===== config.mk =====
export PLATFORM = ihp-sg13g2
export DESIGN_NAME = uart_tx_arbiter
export DESIGN_NICKNAME = d
export VERILOG_FILES = /design/src/rtl/uart_tx_arbiter.sv
export SDC_FILE = /design/constraint.sdc
export NUM_CORES = 1
export LEC_CHECK = 0
export ABC_AREA = 1
export BUFFER_PORTS_ARGS = -buffer_cell sg13g2_buf_2
export CAP_MARGIN = 20
export CORE_MARGIN = 35
export CORE_UTILIZATION = 35
export CTS_CLUSTER_SIZE = 5
export DETAILED_ROUTE_END_ITERATION = 7
export SYNTH_ARGS = -nofsm -noshare
export SYNTH_HDL_FRONTEND = slang
export SYNTH_SLANG_ARGS = --single-unit
export TNS_END_PERCENT = 1

===== constraint.sdc =====
create_clock -name CLK_I -period 1.4 [get_ports CLK_I]
set_input_delay 0.14 -clock CLK_I [delete_from_list [all_inputs] [get_ports CLK_I]]
set_output_delay 0.14 -clock CLK_I [all_outputs]
set_load 0.01 [all_outputs]

===== src/rtl/uart_tx_arbiter.sv =====
// Round-robin byte arbiter feeding one UART transmitter. Each grant is held for a whole packet;
// a stalled packet lock is dropped after TIMEOUT idle cycles. One cycle of arbitration latency, one idle cycle between packets.
module uart_tx_arbiter #(
  parameter int NREQ    = 4,
  parameter int TIMEOUT = 1024
) (
  input  logic              CLK_I,
  input  logic              RST_I,
  input  logic [NREQ-1:0]   REQ_VALID_I,
  input  logic [8*NREQ-1:0] REQ_DATA_I,
  input  logic [NREQ-1:0]   REQ_LAST_I,
  output logic [NREQ-1:0]   REQ_READY_O,
  output logic              TX_VALID_O,
  output logic [7:0]        TX_DATA_O,
  input  logic              TX_READY_I,
  output logic [NREQ-1:0]   GRANT_O,
  output logic              TIMEOUT_O
);
  localparam int              IW        = (NREQ > 1) ? $clog2(NREQ) : 1;
  localparam logic [15:0]     STALL_MAX = 16'(TIMEOUT - 1);
  localparam logic [IW-1:0]   PTR_RST   = IW'(NREQ - 1);

  typedef enum logic {IDLE = 1'b0, XFER = 1'b1} state_t;

  state_t          r_state, w_state_nxt;
  logic [NREQ-1:0] r_grant, w_grant_nxt;
  logic [IW-1:0]   r_ptr, w_ptr_nxt;
  logic [15:0]     r_stall, w_stall_nxt;
  logic            r_timeout, w_timeout_nxt;

  logic            w_found;
  logic [IW-1:0]   w_sel;
  int              w_sum;
  logic            w_gvalid;
  logic            w_glast;
  logic [7:0]      w_gdata;
  logic            w_xfer;

  // Scan starts just after the last granted requester and wraps.
  always_comb begin
    w_found = 1'b0;
    w_sel   = r_ptr;
    w_sum   = 0;
    for (int i = 1; i <= NREQ; i++) begin
      w_sum = int'(r_ptr) + i;
      if (w_sum >= NREQ) w_sum = w_sum - NREQ;
      if (!w_found && REQ_VALID_I[w_sum[IW-1:0]]) begin
        w_found = 1'b1;
        w_sel   = w_sum[IW-1:0];
      end
    end
  end

  always_comb begin
    w_gdata = '0;
    for (int k = 0; k < NREQ; k++) begin
      if (r_grant[k]) w_gdata = REQ_DATA_I[8*k +: 8];
    end
  end

  assign w_gvalid = |(REQ_VALID_I & r_grant);
  assign w_glast  = |(REQ_LAST_I & r_grant);

  always_ff @(posedge CLK_I or posedge RST_I) begin
    if (RST_I) begin
      r_state   <= IDLE;
      r_grant   <= '0;
      r_ptr     <= PTR_RST;
      r_stall   <= '0;
      r_timeout <= 1'b0;
    end else begin
      r_state   <= w_state_nxt;
      r_grant   <= w_grant_nxt;
      r_ptr     <= w_ptr_nxt;
      r_stall   <= w_stall_nxt;
      r_timeout <= w_timeout_nxt;
    end
  end

  always_comb begin
    w_state_nxt   = r_state;
    w_grant_nxt   = r_grant;
    w_ptr_nxt     = r_ptr;
    w_stall_nxt   = r_stall;
    w_timeout_nxt = 1'b0;
    w_xfer        = 1'b0;
    TX_VALID_O    = 1'b0;
    TX_DATA_O     = '0;
    REQ_READY_O   = '0;
    case (r_state)
      IDLE: begin
        if (w_found) begin
          w_state_nxt = XFER;
          w_grant_nxt = NREQ'(1) << w_sel;
          w_ptr_nxt   = w_sel;
          w_stall_nxt = '0;
        end
      end
      XFER: begin
        TX_VALID_O  = w_gvalid;
        TX_DATA_O   = w_gdata;
        REQ_READY_O = TX_READY_I ? r_grant : '0;
        w_xfer      = w_gvalid && TX_READY_I;
        if (w_xfer) begin
          w_stall_nxt = '0;
          if (w_glast) begin
            w_state_nxt = IDLE;
            w_grant_nxt = '0;
          end
        end else if (!w_gvalid) begin
          // Transmitter backpressure with data pending never reaches this branch.
          if (r_stall == STALL_MAX) begin
            w_state_nxt   = IDLE;
            w_grant_nxt   = '0;
            w_stall_nxt   = '0;
            w_timeout_nxt = 1'b1;
          end else begin
            w_stall_nxt = r_stall + 16'd1;
          end
        end
      end
      default: begin
        w_state_nxt = IDLE;
        w_grant_nxt = '0;
      end
    endcase
  end

  assign GRANT_O   = r_grant;
  assign TIMEOUT_O = r_timeout;

  a_grant_onehot: assert property (@(posedge CLK_I) disable iff (RST_I) $onehot0(r_grant));
  a_idle_no_grant: assert property (@(posedge CLK_I) disable iff (RST_I) (r_state == IDLE) |-> (r_grant == '0));

endmodule


==> results.tsv, run 1 <==
stage	metric	value	unit
run_status	status	finished clean	
sta	Hold Vio Cnt, Final	0	
clock_tree	CTS tree	done	
clock_tree	clk slew on worst S/H paths	0.05	ns
floorplan	initial core utilization	0.3644	
logic_synthesis	Synth top area share	0.3781	
floorplan	IO Pins	61	
logic_synthesis	leading area contributor after synthesis	dfrbpq_1	
global_route	gr ovfl total	0	
drt	total vias in the final route	1802	
min_path	hold_sp	REQ_LAST_I[2]	
global_route	largest net degree at the start of global routing	9	
global_route	initial antenna violation count	0	
logic_synthesis	Synth Flop Type	dfrbpq_1	
final_layout	Synth-to-Final Area Change	24.80	%
sta	RSZ-0062 raised after global routing	yes	
floorplan	Vert. Die Dim	164.3	um
worst_setup_path	endpoint required time on the critical path	1.47	ns
sta	relative slew slack	0.9107	
logic_synthesis	commonest cells in the netlist	nand2_1, nor2_1, a21oi_1, o21ai_1	
clock_tree	Clk Latency, worst-skew pair	0.19	ns
placed_design	DP Wirelength	6930	um
flow_run	Max-Cap Viols	0	
clock_tree	H-tree levels	2	
drt	via/cell ratio	5.395	
clock_tree	Root Driver	buf_4	
worst_setup_path	Startpoint Class	register	
worst_setup_path	CP Launch Point	r_ptr[0]$_DFFE_PP1P_	
min_path	WHS Path Cells	4	
placed_design	port bufs	60	
worst_setup_path	crit path max fanout	7	
worst_setup_path	RR Startpoint	r_ptr[0]$_DFFE_PP1P_	
clock_tree	clk sink count	24	
worst_setup_path	reg2reg end	r_stall[9]$_DFFE_PP0P_	
power	Tot Pwr	3.012	mW
sta	setup slack after layout	0.04464	ns
clock_tree	Post-CTS Hold Buffers	0	
logic_synthesis	library cells used by synthesis	29	
sta	minimum clock period	1.355	ns
floorplan	Die ar.	26980	um^2
logic_synthesis	sequential fraction of the synthesis area	0.3781	
logic_synthesis	Seq cells post-synth	24	
sta	setup TNS	0	ns
logic_synthesis	Cell Area, Synth	3110	um^2
power	maximum VDD drop	9964	uV
logic_synthesis	syn_nets	292	
sta	max-fanout violation count	0	
final_layout	# diodes	0	
worst_setup_path	Critical Path AT	1.42	ns
global_route	first-pass GRT wire length	11580	um
floorplan	Well Taps	0	
sta	Final setup viols	0	
floorplan	Rows	24	
floorplan	Die Wd	164.3	um
drt	first drt pass iteration count	4	
sta	max-slew violation count	0	
global_route	GRT Util Overall	0.03920	
floorplan	core area	8535	um^2
worst_setup_path	Worst Reg-to-Reg Cells	13	
logic_synthesis	Post-Synthesis Cells	249	
min_path	Hold Crit Class	in -> reg	
sta	Post-Route Skew	0.008317	ns
placed_design	GP Congestion	0.6014	
global_route	vias in the first global route	1805	
logic_synthesis	top-count cell post-synth	nand2_1	
worst_setup_path	Setup Crit Path Kind	reg -> reg	
worst_setup_path	Worst Setup EP	r_stall[9]$_DFFE_PP0P_	
logic_synthesis	top cells by area, synth	dfrbpq_1, nand2_1, a21oi_1, nor2_1, o21ai_1	
sta	period utilisation layout	0.9681	
power	Power Density	776.0	nW/um^2
logic_synthesis	synthesized area per cell	12.49	um^2
drt	DRC viols	0	
sta	Fmax	737.8	MHz
final_layout	Final #Nets	379	
power	Leakage	305.0	nW
drt	DRT iter0 DRCs	70	
clock_tree	clk buf depth	2	
logic_synthesis	Syn. warnings	1	
sta	worst slew pin tran	0.2240	ns
worst_setup_path	crit end category	register	
drt	total wire length	8168	um
clock_tree	post-CTS setup buffer count	0	
drt	post-DR wirelength/cell	24.46	um
final_layout	ratio of cells with drive above 1 in the final layout	0.2874	
placed_design	worst slack at placement	-0.01645	ns
worst_setup_path	r2r setup slk	0.04	ns
drt	Post-DRT Antenna Nets	0	
clock_tree	CTS buffer count	5	
-- registers in the layout (all words and copies together) (netlist names) --
signal     flops
GRANT_O        4
TIMEOUT_O      1
r_ptr          2
r_stall       16
r_state        1
-- worst min-delay path by stage --
stage                                   to  slack, ns
floorplan           r_stall[6]$_DFFE_PP0P_       0.27
global placement    r_stall[6]$_DFFE_PP0P_       0.29
detailed placement  r_stall[2]$_DFFE_PP0P_       0.30
CTS                      r_state$_DFF_PP0_       0.23
global route             r_state$_DFF_PP0_       0.24
finish                   r_state$_DFF_PP0_       0.25
-- cell usage in the layout (no fill, tap or decap), drive strengths merged --
cell type  netlist  final
a221oi           1      1
nor2b            5      5
xnor2            2      2
and3             2      2
nor2            37     37
inv             26     26
xor2             1      1
dfrbpq          24     24
nor4             1      1
o21ai           25     25
nand4            3      3
a21oi           28     28
nand2b           5      5
nor3            15     15
and2             3      3
nand2           57     57
nand3            6      6
a22oi            1      1
buf              7     92
-- layout make-up --
type | instances | area [um^2]
multi-input combinational | 192 | 1724
fill | 557 | 4654
inverter | 26 | 159.7
clock buffer | 5 | 72.58
sequential | 24 | 1179
timing repair buffer | 87 | 745.7
-- power by group --
part,internal [mW],switching (mW),total (mW)
Combinational,0.619,0.891,1.51
Sequential,1.13,0.102,1.23
Clock,0.132,0.140,0.272
Total,1.88,1.13,3.01
-- critical path, stage by stage, from the launching register on --
cell and delay (ns):
dfrbpq_2 0.26, inv_8 0.04, nand2_1 0.03, nand2_1 0.09
nand2_1 0.10, nand2_2 0.08, a21oi_2 0.08, nand2_2 0.07
a21oi_2 0.15, nor2_2 0.08, buf_2 0.12, inv_4 0.04
nand2_1 0.04, a21oi_1 0.06
-- cell families after synthesis --
| logic type | after synthesis | synth area share |
|---|---|---|
| simple gates | 134 | 0.3588 |
| compound gates | 55 | 0.1663 |
| buf+inv | 33 | 0.08285 |
| flops | 24 | 0.3781 |
| xor+xnor | 3 | 0.01400 |
-- repair_timing --
action,in CTS,in global routing
endpoints found under the setup margin,10,26
pin swaps,0,1
endpoints found under the hold margin,0,0
gates resized for setup,1,11
-- metrics by stage --
stage	hold slack [ns]	instances	util	cell area [um^2]
floorplan	0.2745	249	-	3110
global placement	0.2946	329	0.4401	3756
detailed placement	0.2996	329	0.4401	3756
CTS	0.2326	334	0.4488	3830
global route	0.2446	334	0.4547	3881
finish	0.2455	334	0.4547	3881
-- routing by layer --
layer   global-route usage  vias up  wire length [um]
Metal3             0.07586       17              4403
Metal5                   0        -                 0
Metal1                   -     1005                 -
Metal4                   0        0                57
Metal2             0.08104      780              3707
Power figures use the tool's default switching activity.
==> run 2, diff against run 1 <==
--- a/config.mk
+++ b/config.mk
@@ -6,7 +6,7 @@
 export NUM_CORES = 1
 export LEC_CHECK = 0
 export ABC_AREA = 1
-export BUFFER_PORTS_ARGS = -buffer_cell sg13g2_buf_2
+export BUFFER_PORTS_ARGS = -buffer_cell sg13g2_buf_4
 export CAP_MARGIN = 20
 export CORE_MARGIN = 35
 export CORE_UTILIZATION = 35
==> results.tsv, run 2 (synthesized netlist as in run 1, its figures left out) <==
stage	metric	value	unit	change
clock_tree	Root Driver	buf_4		unchanged
placed_design	Placed Area	4073	um^2	was 3756 um^2
drt	Post-DRT Antenna Nets	0		unchanged
min_path	Hold Crit Class	in -> reg		unchanged
sta	RSZ-0062 raised after global routing	yes		unchanged
sta	Fmax	747.6	MHz	was 737.8 MHz
sta	max-slew violation count	0		unchanged
drt	routed wl Metal4	80	um	was 57 um
final_layout	max reg flops	16		unchanged
drt	DRT iter0 DRCs	65		was 70
floorplan	core area	8535	um^2	unchanged
worst_setup_path	CP bufs+invs	3		unchanged
global_route	initial antenna violation count	0		unchanged
worst_setup_path	Crit-path slowest cell	dfrbpq_2		unchanged
worst_setup_path	Critical Path Max Stage Delay	0.26	ns	about the same
global_route	gr ovfl total	0		unchanged
worst_setup_path	crit end category	register		unchanged
worst_setup_path	worst-path cell chain	xor2_1 > inv_1 > nand2_2 > nand2_2 > a21oi_2 > nand2_2 > a21oi_2 > nor2_2 > buf_8 > inv_8 > nand2_1 > a21oi_2		was inv_8 > nand2_1 > nand2_1 > nand2_1 > nand2_2 > a21oi_2 > nand2_2 > a21oi_2 > nor2_2 > buf_2 > inv_4 > nand2_1 > a21oi_1
floorplan	Vert. Die Dim	164.3	um	unchanged
clock_tree	CTS tree	done		unchanged
clock_tree	Clk Latency, worst-skew pair	0.19	ns	about the same
worst_setup_path	crit path max fanout	7		unchanged
floorplan	initial core utilization	0.3644		unchanged
placed_design	Placed Cells	327		was 329
drt	Metal2 Wirelength	3707	um	unchanged
sta	Post-Route Skew	0.004807	ns	was 0.008317 ns
final_layout	fin cells	336		was 334
floorplan	IO Pins	61		unchanged
final_layout	Finished Cell Area	4269	um^2	was 3881 um^2
drt	post-DR wirelength/cell	24.73	um	was 24.46 um
worst_setup_path	Setup Crit Path Kind	reg -> reg		unchanged
final_layout	Largest Register	r_stall		unchanged
final_layout	most common cell after layout, fill and taps aside	buf_4		was buf_2
drt	total vias in the final route	1899		was 1802
placed_design	port bufs	60		unchanged
drt	total wire length	8309	um	was 8168 um
drt	DRC viols	0		unchanged
power	Leakage	290.4	nW	was 305.0 nW
worst_setup_path	Startpoint Class	register		unchanged
final_layout	most frequent cells in the layout	buf_4, nand2_1, nor2_1		was buf_2, nand2_1, nor2_1
floorplan	Well Taps	0		unchanged
sta	Final setup viols	0		unchanged
global_route	largest net degree at the start of global routing	9		unchanged
global_route	GRT Util Overall	0.04075		was 0.03920
drt	WL Metal3	4521	um	was 4403 um
sta	Hold Vio Cnt, Final	0		unchanged
worst_setup_path	Critical Path AT	1.41	ns	was 1.42 ns
final_layout	Final #Nets	381		was 379
drt	via/cell ratio	5.652		was 5.395
run_status	status	finished clean		unchanged
power	Power Density	746.1	nW/um^2	was 776.0 nW/um^2
sta	worst slew pin tran	0.2008	ns	was 0.2240 ns
flow_run	Max-Cap Viols	0		unchanged
final_layout	Synth-to-Final Area Change	37.28	%	was 24.80%
sta	worst hold slack	0.2634	ns	was 0.2455 ns
drt	first drt pass iteration count	4		unchanged
sta	setup TNS	0	ns	unchanged
clock_tree	Post-CTS Hold Buffers	0		unchanged
worst_setup_path	endpoint required time on the critical path	1.47	ns	about the same
worst_setup_path	Worst path top cell family by delay	simple AND/OR/NAND/NOR gates		unchanged
clock_tree	clk sink count	24		unchanged
global_route	vias in the first global route	1830		was 1805
sta	max-fanout violation count	0		unchanged
clock_tree	clk slew on worst S/H paths	0.05	ns	about the same
placed_design	DP Wirelength	7140	um	was 6930 um
final_layout	ratio of cells with drive above 1 in the final layout	0.2946		was 0.2874
sta	period utilisation layout	0.9555		was 0.9681
floorplan	Rows	24		unchanged
clock_tree	H-tree levels	2		unchanged
final_layout	# diodes	0		unchanged
clock_tree	CTS buffer count	5		unchanged
sta	relative slew slack	0.9199		was 0.9107
sta	minimum clock period	1.338	ns	was 1.355 ns
power	maximum VDD drop	7303	uV	was 9964 uV
floorplan	Die ar.	26980	um^2	unchanged
global_route	first-pass GRT wire length	12080	um	was 11580 um
clock_tree	clk buf depth	2		unchanged
placed_design	GP Congestion	0.5979		was 0.6014
floorplan	Die Wd	164.3	um	unchanged
## run 2: cell count changes in the layout (fill, tap and decap cells not counted), sizes merged
cell  change
buf       +2
## run 2: repair_timing
| item | CTS | global route |
|---|---|---|
| endpoints found under the setup margin | 19 | 18 |
| pin swaps | 0 | 4 |
| resized for setup | 2 | 16 |
| setup buffers | 0 | 4 |
## run 2: layout make-up
| type | count | area (um^2) |
|---|---|---|
| Fill cell | 533 | 4266 |
| Multi-Input combinational cell | 192 | 1738 |
| Sequential cell | 24 | 1178 |
| Timing Repair Buffer | 89 | 1112 |
| Inverter | 26 | 168.7 |
| Clock buffer | 5 | 72.58 |
## run 2: through the flow
stage,utilization,total power [mW],worst slack (ns)
finish,0.5002,3.185,0.06230
global route,0.5002,3.412,-0.04042
CTS,0.4864,3.114,0.02449
detailed placement,0.4773,2.832,-0.04378
global placement,0.4773,2.817,0.02157
floorplan,-,2.205,0.1637
## run 2: where the power goes
group	total [mW]	switching, mW	internal (mW)
registers	1.21	0.0852	1.13
logic	1.70	0.925	0.776
clock network	0.273	0.141	0.132
total	3.19	1.15	2.03
## run 2: layer usage
layer / track usage / up-vias / share of wire
Metal5: 0 / - / 0
Metal4: 0 / 0 / 0.0096
Metal3: 0.07796 / 20 / 0.54
Metal2: 0.08538 / 870 / 0.45
Metal1: - / 1009 / -
## run 2: final timing paths
kind | from | to | slack, ns | cells past startpoint
worst max-delay path | r_ptr[0]$_DFFE_PP1P_ | r_stall[9]$_DFFE_PP0P_ | 0.06 | 12
worst min-delay path | REQ_LAST_I[2] | r_state$_DFF_PP0_ | 0.26 | 4
worst max register to register | r_ptr[0]$_DFFE_PP1P_ | r_stall[9]$_DFFE_PP0P_ | 0.06 | 12
worst min register to register | r_stall[5]$_DFFE_PP0P_ | r_stall[5]$_DFFE_PP0P_ | 0.32 | 2
max in group asynchronous | RST_I | r_stall[8]$_DFFE_PP0P_ | 0.86 | 3
min in group asynchronous | RST_I | r_ptr[0]$_DFFE_PP1P_ | 0.28 | 2
## run 2: worst min-delay path, delay by kind of cell
family / cells / cell delay, ns
buffers and inverters: 1 / 0.06
AND/OR/NAND/NOR: 1 / 0.04
AO/OA/AOI/OAI: 2 / 0.17
==> run 3, diff against run 2 <==
--- a/config.mk
+++ b/config.mk
@@ -5,13 +5,13 @@
 export SDC_FILE = /design/constraint.sdc
 export NUM_CORES = 1
 export LEC_CHECK = 0
-export ABC_AREA = 1
 export BUFFER_PORTS_ARGS = -buffer_cell sg13g2_buf_4
 export CAP_MARGIN = 20
 export CORE_MARGIN = 35
 export CORE_UTILIZATION = 35
 export CTS_CLUSTER_SIZE = 5
 export DETAILED_ROUTE_END_ITERATION = 7
+export RECOVER_POWER = 50
 export SYNTH_ARGS = -nofsm -noshare
 export SYNTH_HDL_FRONTEND = slang
 export SYNTH_SLANG_ARGS = --single-unit
==> results.tsv, run 3 <==
stage	metric	value	unit	change
sta	period utilisation layout	0.8824		was 0.9555
placed_design	GP Congestion	0.5281		was 0.5979
min_path	WHS Path Cells	4		unchanged
sta	minimum clock period	1.235	ns	was 1.338 ns
global_route	gr ovfl total	0		unchanged
logic_synthesis	Syn. warnings	1		unchanged
clock_tree	CTS tree	done		unchanged
global_route	largest net degree at the start of global routing	9		unchanged
drt	DRT iter0 DRCs	70		was 65
drt	top layer reached by signal wires	Metal5		was Metal4
clock_tree	Root Driver	buf_4		unchanged
floorplan	core area	8054	um^2	was 8535 um^2
final_layout	Final #Nets	324		was 381
drt	DRC viols	0		unchanged
floorplan	Die Wd	162.7	um	was 164.3 um
worst_setup_path	crit end category	register		unchanged
global_route	vias in the first global route	1715		was 1830
worst_setup_path	Worst Reg-to-Reg Cells	6		was 12
sta	Post-Route Skew	0.004427	ns	was 0.004807 ns
worst_setup_path	r2r setup slk	0.16	ns	was 0.06 ns
final_layout	max reg flops	16		unchanged
logic_synthesis	Seq cells post-synth	24		unchanged
sta	max-slew violation count	0		unchanged
sta	Final setup viols	0		unchanged
sta	setup TNS	0	ns	unchanged
floorplan	Rows	23		was 24
floorplan	Well Taps	0		unchanged
final_layout	# diodes	0		unchanged
placed_design	Placed Area	3968	um^2	was 4073 um^2
worst_setup_path	CP Launch Point	r_stall[3]$_DFFE_PP0P_		was r_ptr[0]$_DFFE_PP1P_
placed_design	port bufs	60		unchanged
logic_synthesis	commonest cells in the netlist	dfrbpq_1, nor2b_1, nor2_1, nor3_1		was nand2_1, nor2_1, a21oi_1, o21ai_1
sta	Fmax	809.5	MHz	was 747.6 MHz
floorplan	Vert. Die Dim	162.7	um	was 164.3 um
worst_setup_path	reg2reg end	r_stall[10]$_DFFE_PP0P_		was r_stall[9]$_DFFE_PP0P_
worst_setup_path	Startpoint Class	register		unchanged
worst_setup_path	RR Startpoint	r_stall[3]$_DFFE_PP0P_		was r_ptr[0]$_DFFE_PP1P_
worst_setup_path	crit path max fanout	7		unchanged
sta	relative slew slack	0.8956		was 0.9199
logic_synthesis	synthesized area per cell	14.82	um^2	was 12.49 um^2
logic_synthesis	Cell Area, Synth	3008	um^2	was 3110 um^2
final_layout	most common cell after layout, fill and taps aside	buf_4		unchanged
logic_synthesis	sequential fraction of the synthesis area	0.3909		was 0.3781
global_route	GRT Util Overall	0.04064		was 0.04075
logic_synthesis	Synth top area share	0.3909		was 0.3781
placed_design	DP Wirelength	6696	um	was 7140 um
worst_setup_path	endpoint required time on the critical path	1.47	ns	about the same
clock_tree	CTS buffer count	5		unchanged
final_layout	# fillers	490		was 533
global_route	initial antenna violation count	0		unchanged
logic_synthesis	top-count cell post-synth	dfrbpq_1		was nand2_1
clock_tree	clk slew on worst S/H paths	0.04	ns	was 0.05 ns
floorplan	Die ar.	26470	um^2	was 26980 um^2
worst_setup_path	Critical Path AT	1.31	ns	was 1.41 ns
clock_tree	Post-CTS Hold Buffers	0		unchanged
logic_synthesis	Post-Synthesis Cells	203		was 249
sta	Hold Vio Cnt, Final	0		unchanged
clock_tree	post-CTS setup buffer count	0		unchanged
final_layout	Synth-to-Final Area Change	33.84	%	was 37.28%
logic_synthesis	top cells by area, synth	dfrbpq_1, xnor2_1, nor2b_1, nor3_1, nor2_1		was dfrbpq_1, nand2_1, a21oi_1, nor2_1, o21ai_1
clock_tree	Clk Latency, worst-skew pair	0.19	ns	about the same
final_layout	Finished Cell Area	4026	um^2	was 4269 um^2
worst_setup_path	Critical Path Max Stage Delay	0.24	ns	was 0.26 ns
final_layout	Largest Register	r_stall		unchanged
logic_synthesis	leading area contributor after synthesis	dfrbpq_1		unchanged
drt	first drt pass iteration count	4		unchanged
worst_setup_path	Crit-path slowest cell	dfrbpq_1		was dfrbpq_2
logic_synthesis	Synth Flop Type	dfrbpq_1		unchanged
drt	via/cell ratio	5.935		was 5.652
floorplan	initial core utilization	0.3735		was 0.3644
sta	RSZ-0062 raised after global routing	no		was yes
run_status	status	finished clean		unchanged
worst_setup_path	Worst Setup EP	r_stall[10]$_DFFE_PP0P_		was r_stall[9]$_DFFE_PP0P_
drt	post-DR wirelength/cell	28.32	um	was 24.73 um
drt	routed wl Metal4	29	um	was 80 um
global_route	first-pass GRT wire length	11850	um	was 12080 um
flow_run	Max-Cap Viols	0		unchanged
drt	Post-DRT Antenna Nets	0		unchanged
sta	max-fanout violation count	0		unchanged
clock_tree	clk buf depth	2		unchanged
logic_synthesis	syn_nets	246		was 292
sta	worst slew pin tran	0.2617	ns	was 0.2008 ns
drt	total wire length	7900	um	was 8309 um
drt	Metal2 Wirelength	4631	um	was 3707 um
power	Leakage	275.0	nW	was 290.4 nW
final_layout	most frequent cells in the layout	buf_4, dfrbpq_1, nor2b_1, buf_1, nor2_1		was buf_4, nand2_1, nor2_1
min_path	Hold Crit Class	in -> reg		unchanged
logic_synthesis	library cells used by synthesis	28		was 29
drt	total vias in the final route	1656		was 1899
clock_tree	clk sink count	24		unchanged
worst_setup_path	worst-path cell chain	and4_1 > nand3_1 > buf_1 > nor4_1 > mux2_1 > nor2b_1		was xor2_1 > inv_1 > nand2_2 > nand2_2 > a21oi_2 > nand2_2 > a21oi_2 > nor2_2 > buf_8 > inv_8 > nand2_1 > a21oi_2
power	maximum VDD drop	6003	uV	was 7303 uV
final_layout	ratio of cells with drive above 1 in the final layout	0.2616		was 0.2946
drt	WL Metal3	3221	um	was 4521 um
floorplan	IO Pins	61		unchanged
worst_setup_path	Setup Crit Path Kind	reg -> reg		unchanged
power	Power Density	807.0	nW/um^2	was 746.1 nW/um^2
clock_tree	H-tree levels	2		unchanged
[run 3: worst max-delay path, delay by kind of cell, from the launching register on]
family	cells	cell delay, ns
flip-flops	1	0.24
multiplexers	1	0.20
AND/OR/NAND/NOR	4	0.52
buffers and inverters	1	0.16
[run 3: worst min path at each step]
stage,startpoint,slack [ns],endpoint
2_1_floorplan,r_stall[8]$_DFFE_PP0P_,0.30,r_stall[8]$_DFFE_PP0P_
3_3_place_gp,r_stall[8]$_DFFE_PP0P_,0.31,r_stall[8]$_DFFE_PP0P_
3_5_place_dp,r_stall[8]$_DFFE_PP0P_,0.32,r_stall[8]$_DFFE_PP0P_
4_1_cts,RST_I,0.20,r_stall[1]$_DFFE_PP0P_
5_1_grt,REQ_VALID_I[0],0.29,r_ptr[0]$_DFFE_PP1P_
6_report,REQ_VALID_I[0],0.28,r_ptr[0]$_DFFE_PP1P_
[run 3: cell type report]
class	instances	area, um^2	share of cell area
multi-input cells	159	1686	0.4187
flip-flops and latches	24	1176	0.2920
repair buffers	83	1049	0.2605
clock buffers	5	72.58	0.01803
inverters	8	43.55	0.01082
[run 3: stage by stage]
stage | setup WS [ns] | utilization | power, mW | std cells | hold slack [ns]
after detailed placement | 0.1630 | 0.4927 | 3.032 | 274 | 0.3185
final | 0.1647 | 0.4999 | 3.249 | 279 | 0.2777
after global placement | 0.1722 | 0.4927 | 3.011 | 274 | 0.3123
after global routing | 0.02139 | 0.4999 | 3.480 | 279 | 0.2940
after floorplan | 0.2789 | - | 2.231 | 203 | 0.2971
after CTS | 0.03628 | 0.5017 | 3.313 | 279 | 0.1971
[run 3: cell families (layout without fill, tap and decap cells)]
kind of cell / Yosys count / after routing / share of synthesized area
DFF: 24 / 24 / 0.3909
muxes: 7 / 7 / 0.04222
AOI/OAI and AO/OA: 33 / 33 / 0.1230
and+or+nand+nor: 106 / 106 / 0.3323
xor gates and xnor gates: 13 / 13 / 0.06273
buffers and inverters: 20 / 96 / 0.04886
[run 3: layer usage]
layer   GRT usage  vias to the layer above
Metal5          0                        -
Metal4          0                        3
Metal3    0.06032                       11
Metal2     0.1074                      749
Metal1          -                      893
[run 3: repair_timing]
action                                  4_1_cts  5_1_grt
endpoints found under the hold margin         0        0
resized for setup                             0        6
endpoints found under the setup margin        0        8
[run 3: power breakdown]
| part | total, mW | internal, mW | switching, mW |
|---|---|---|---|
| combinational | 1.71 | 0.882 | 0.829 |
| sequential | 1.27 | 1.16 | 0.109 |
| clock | 0.273 | 0.132 | 0.141 |
| total | 3.25 | 2.17 | 1.08 |
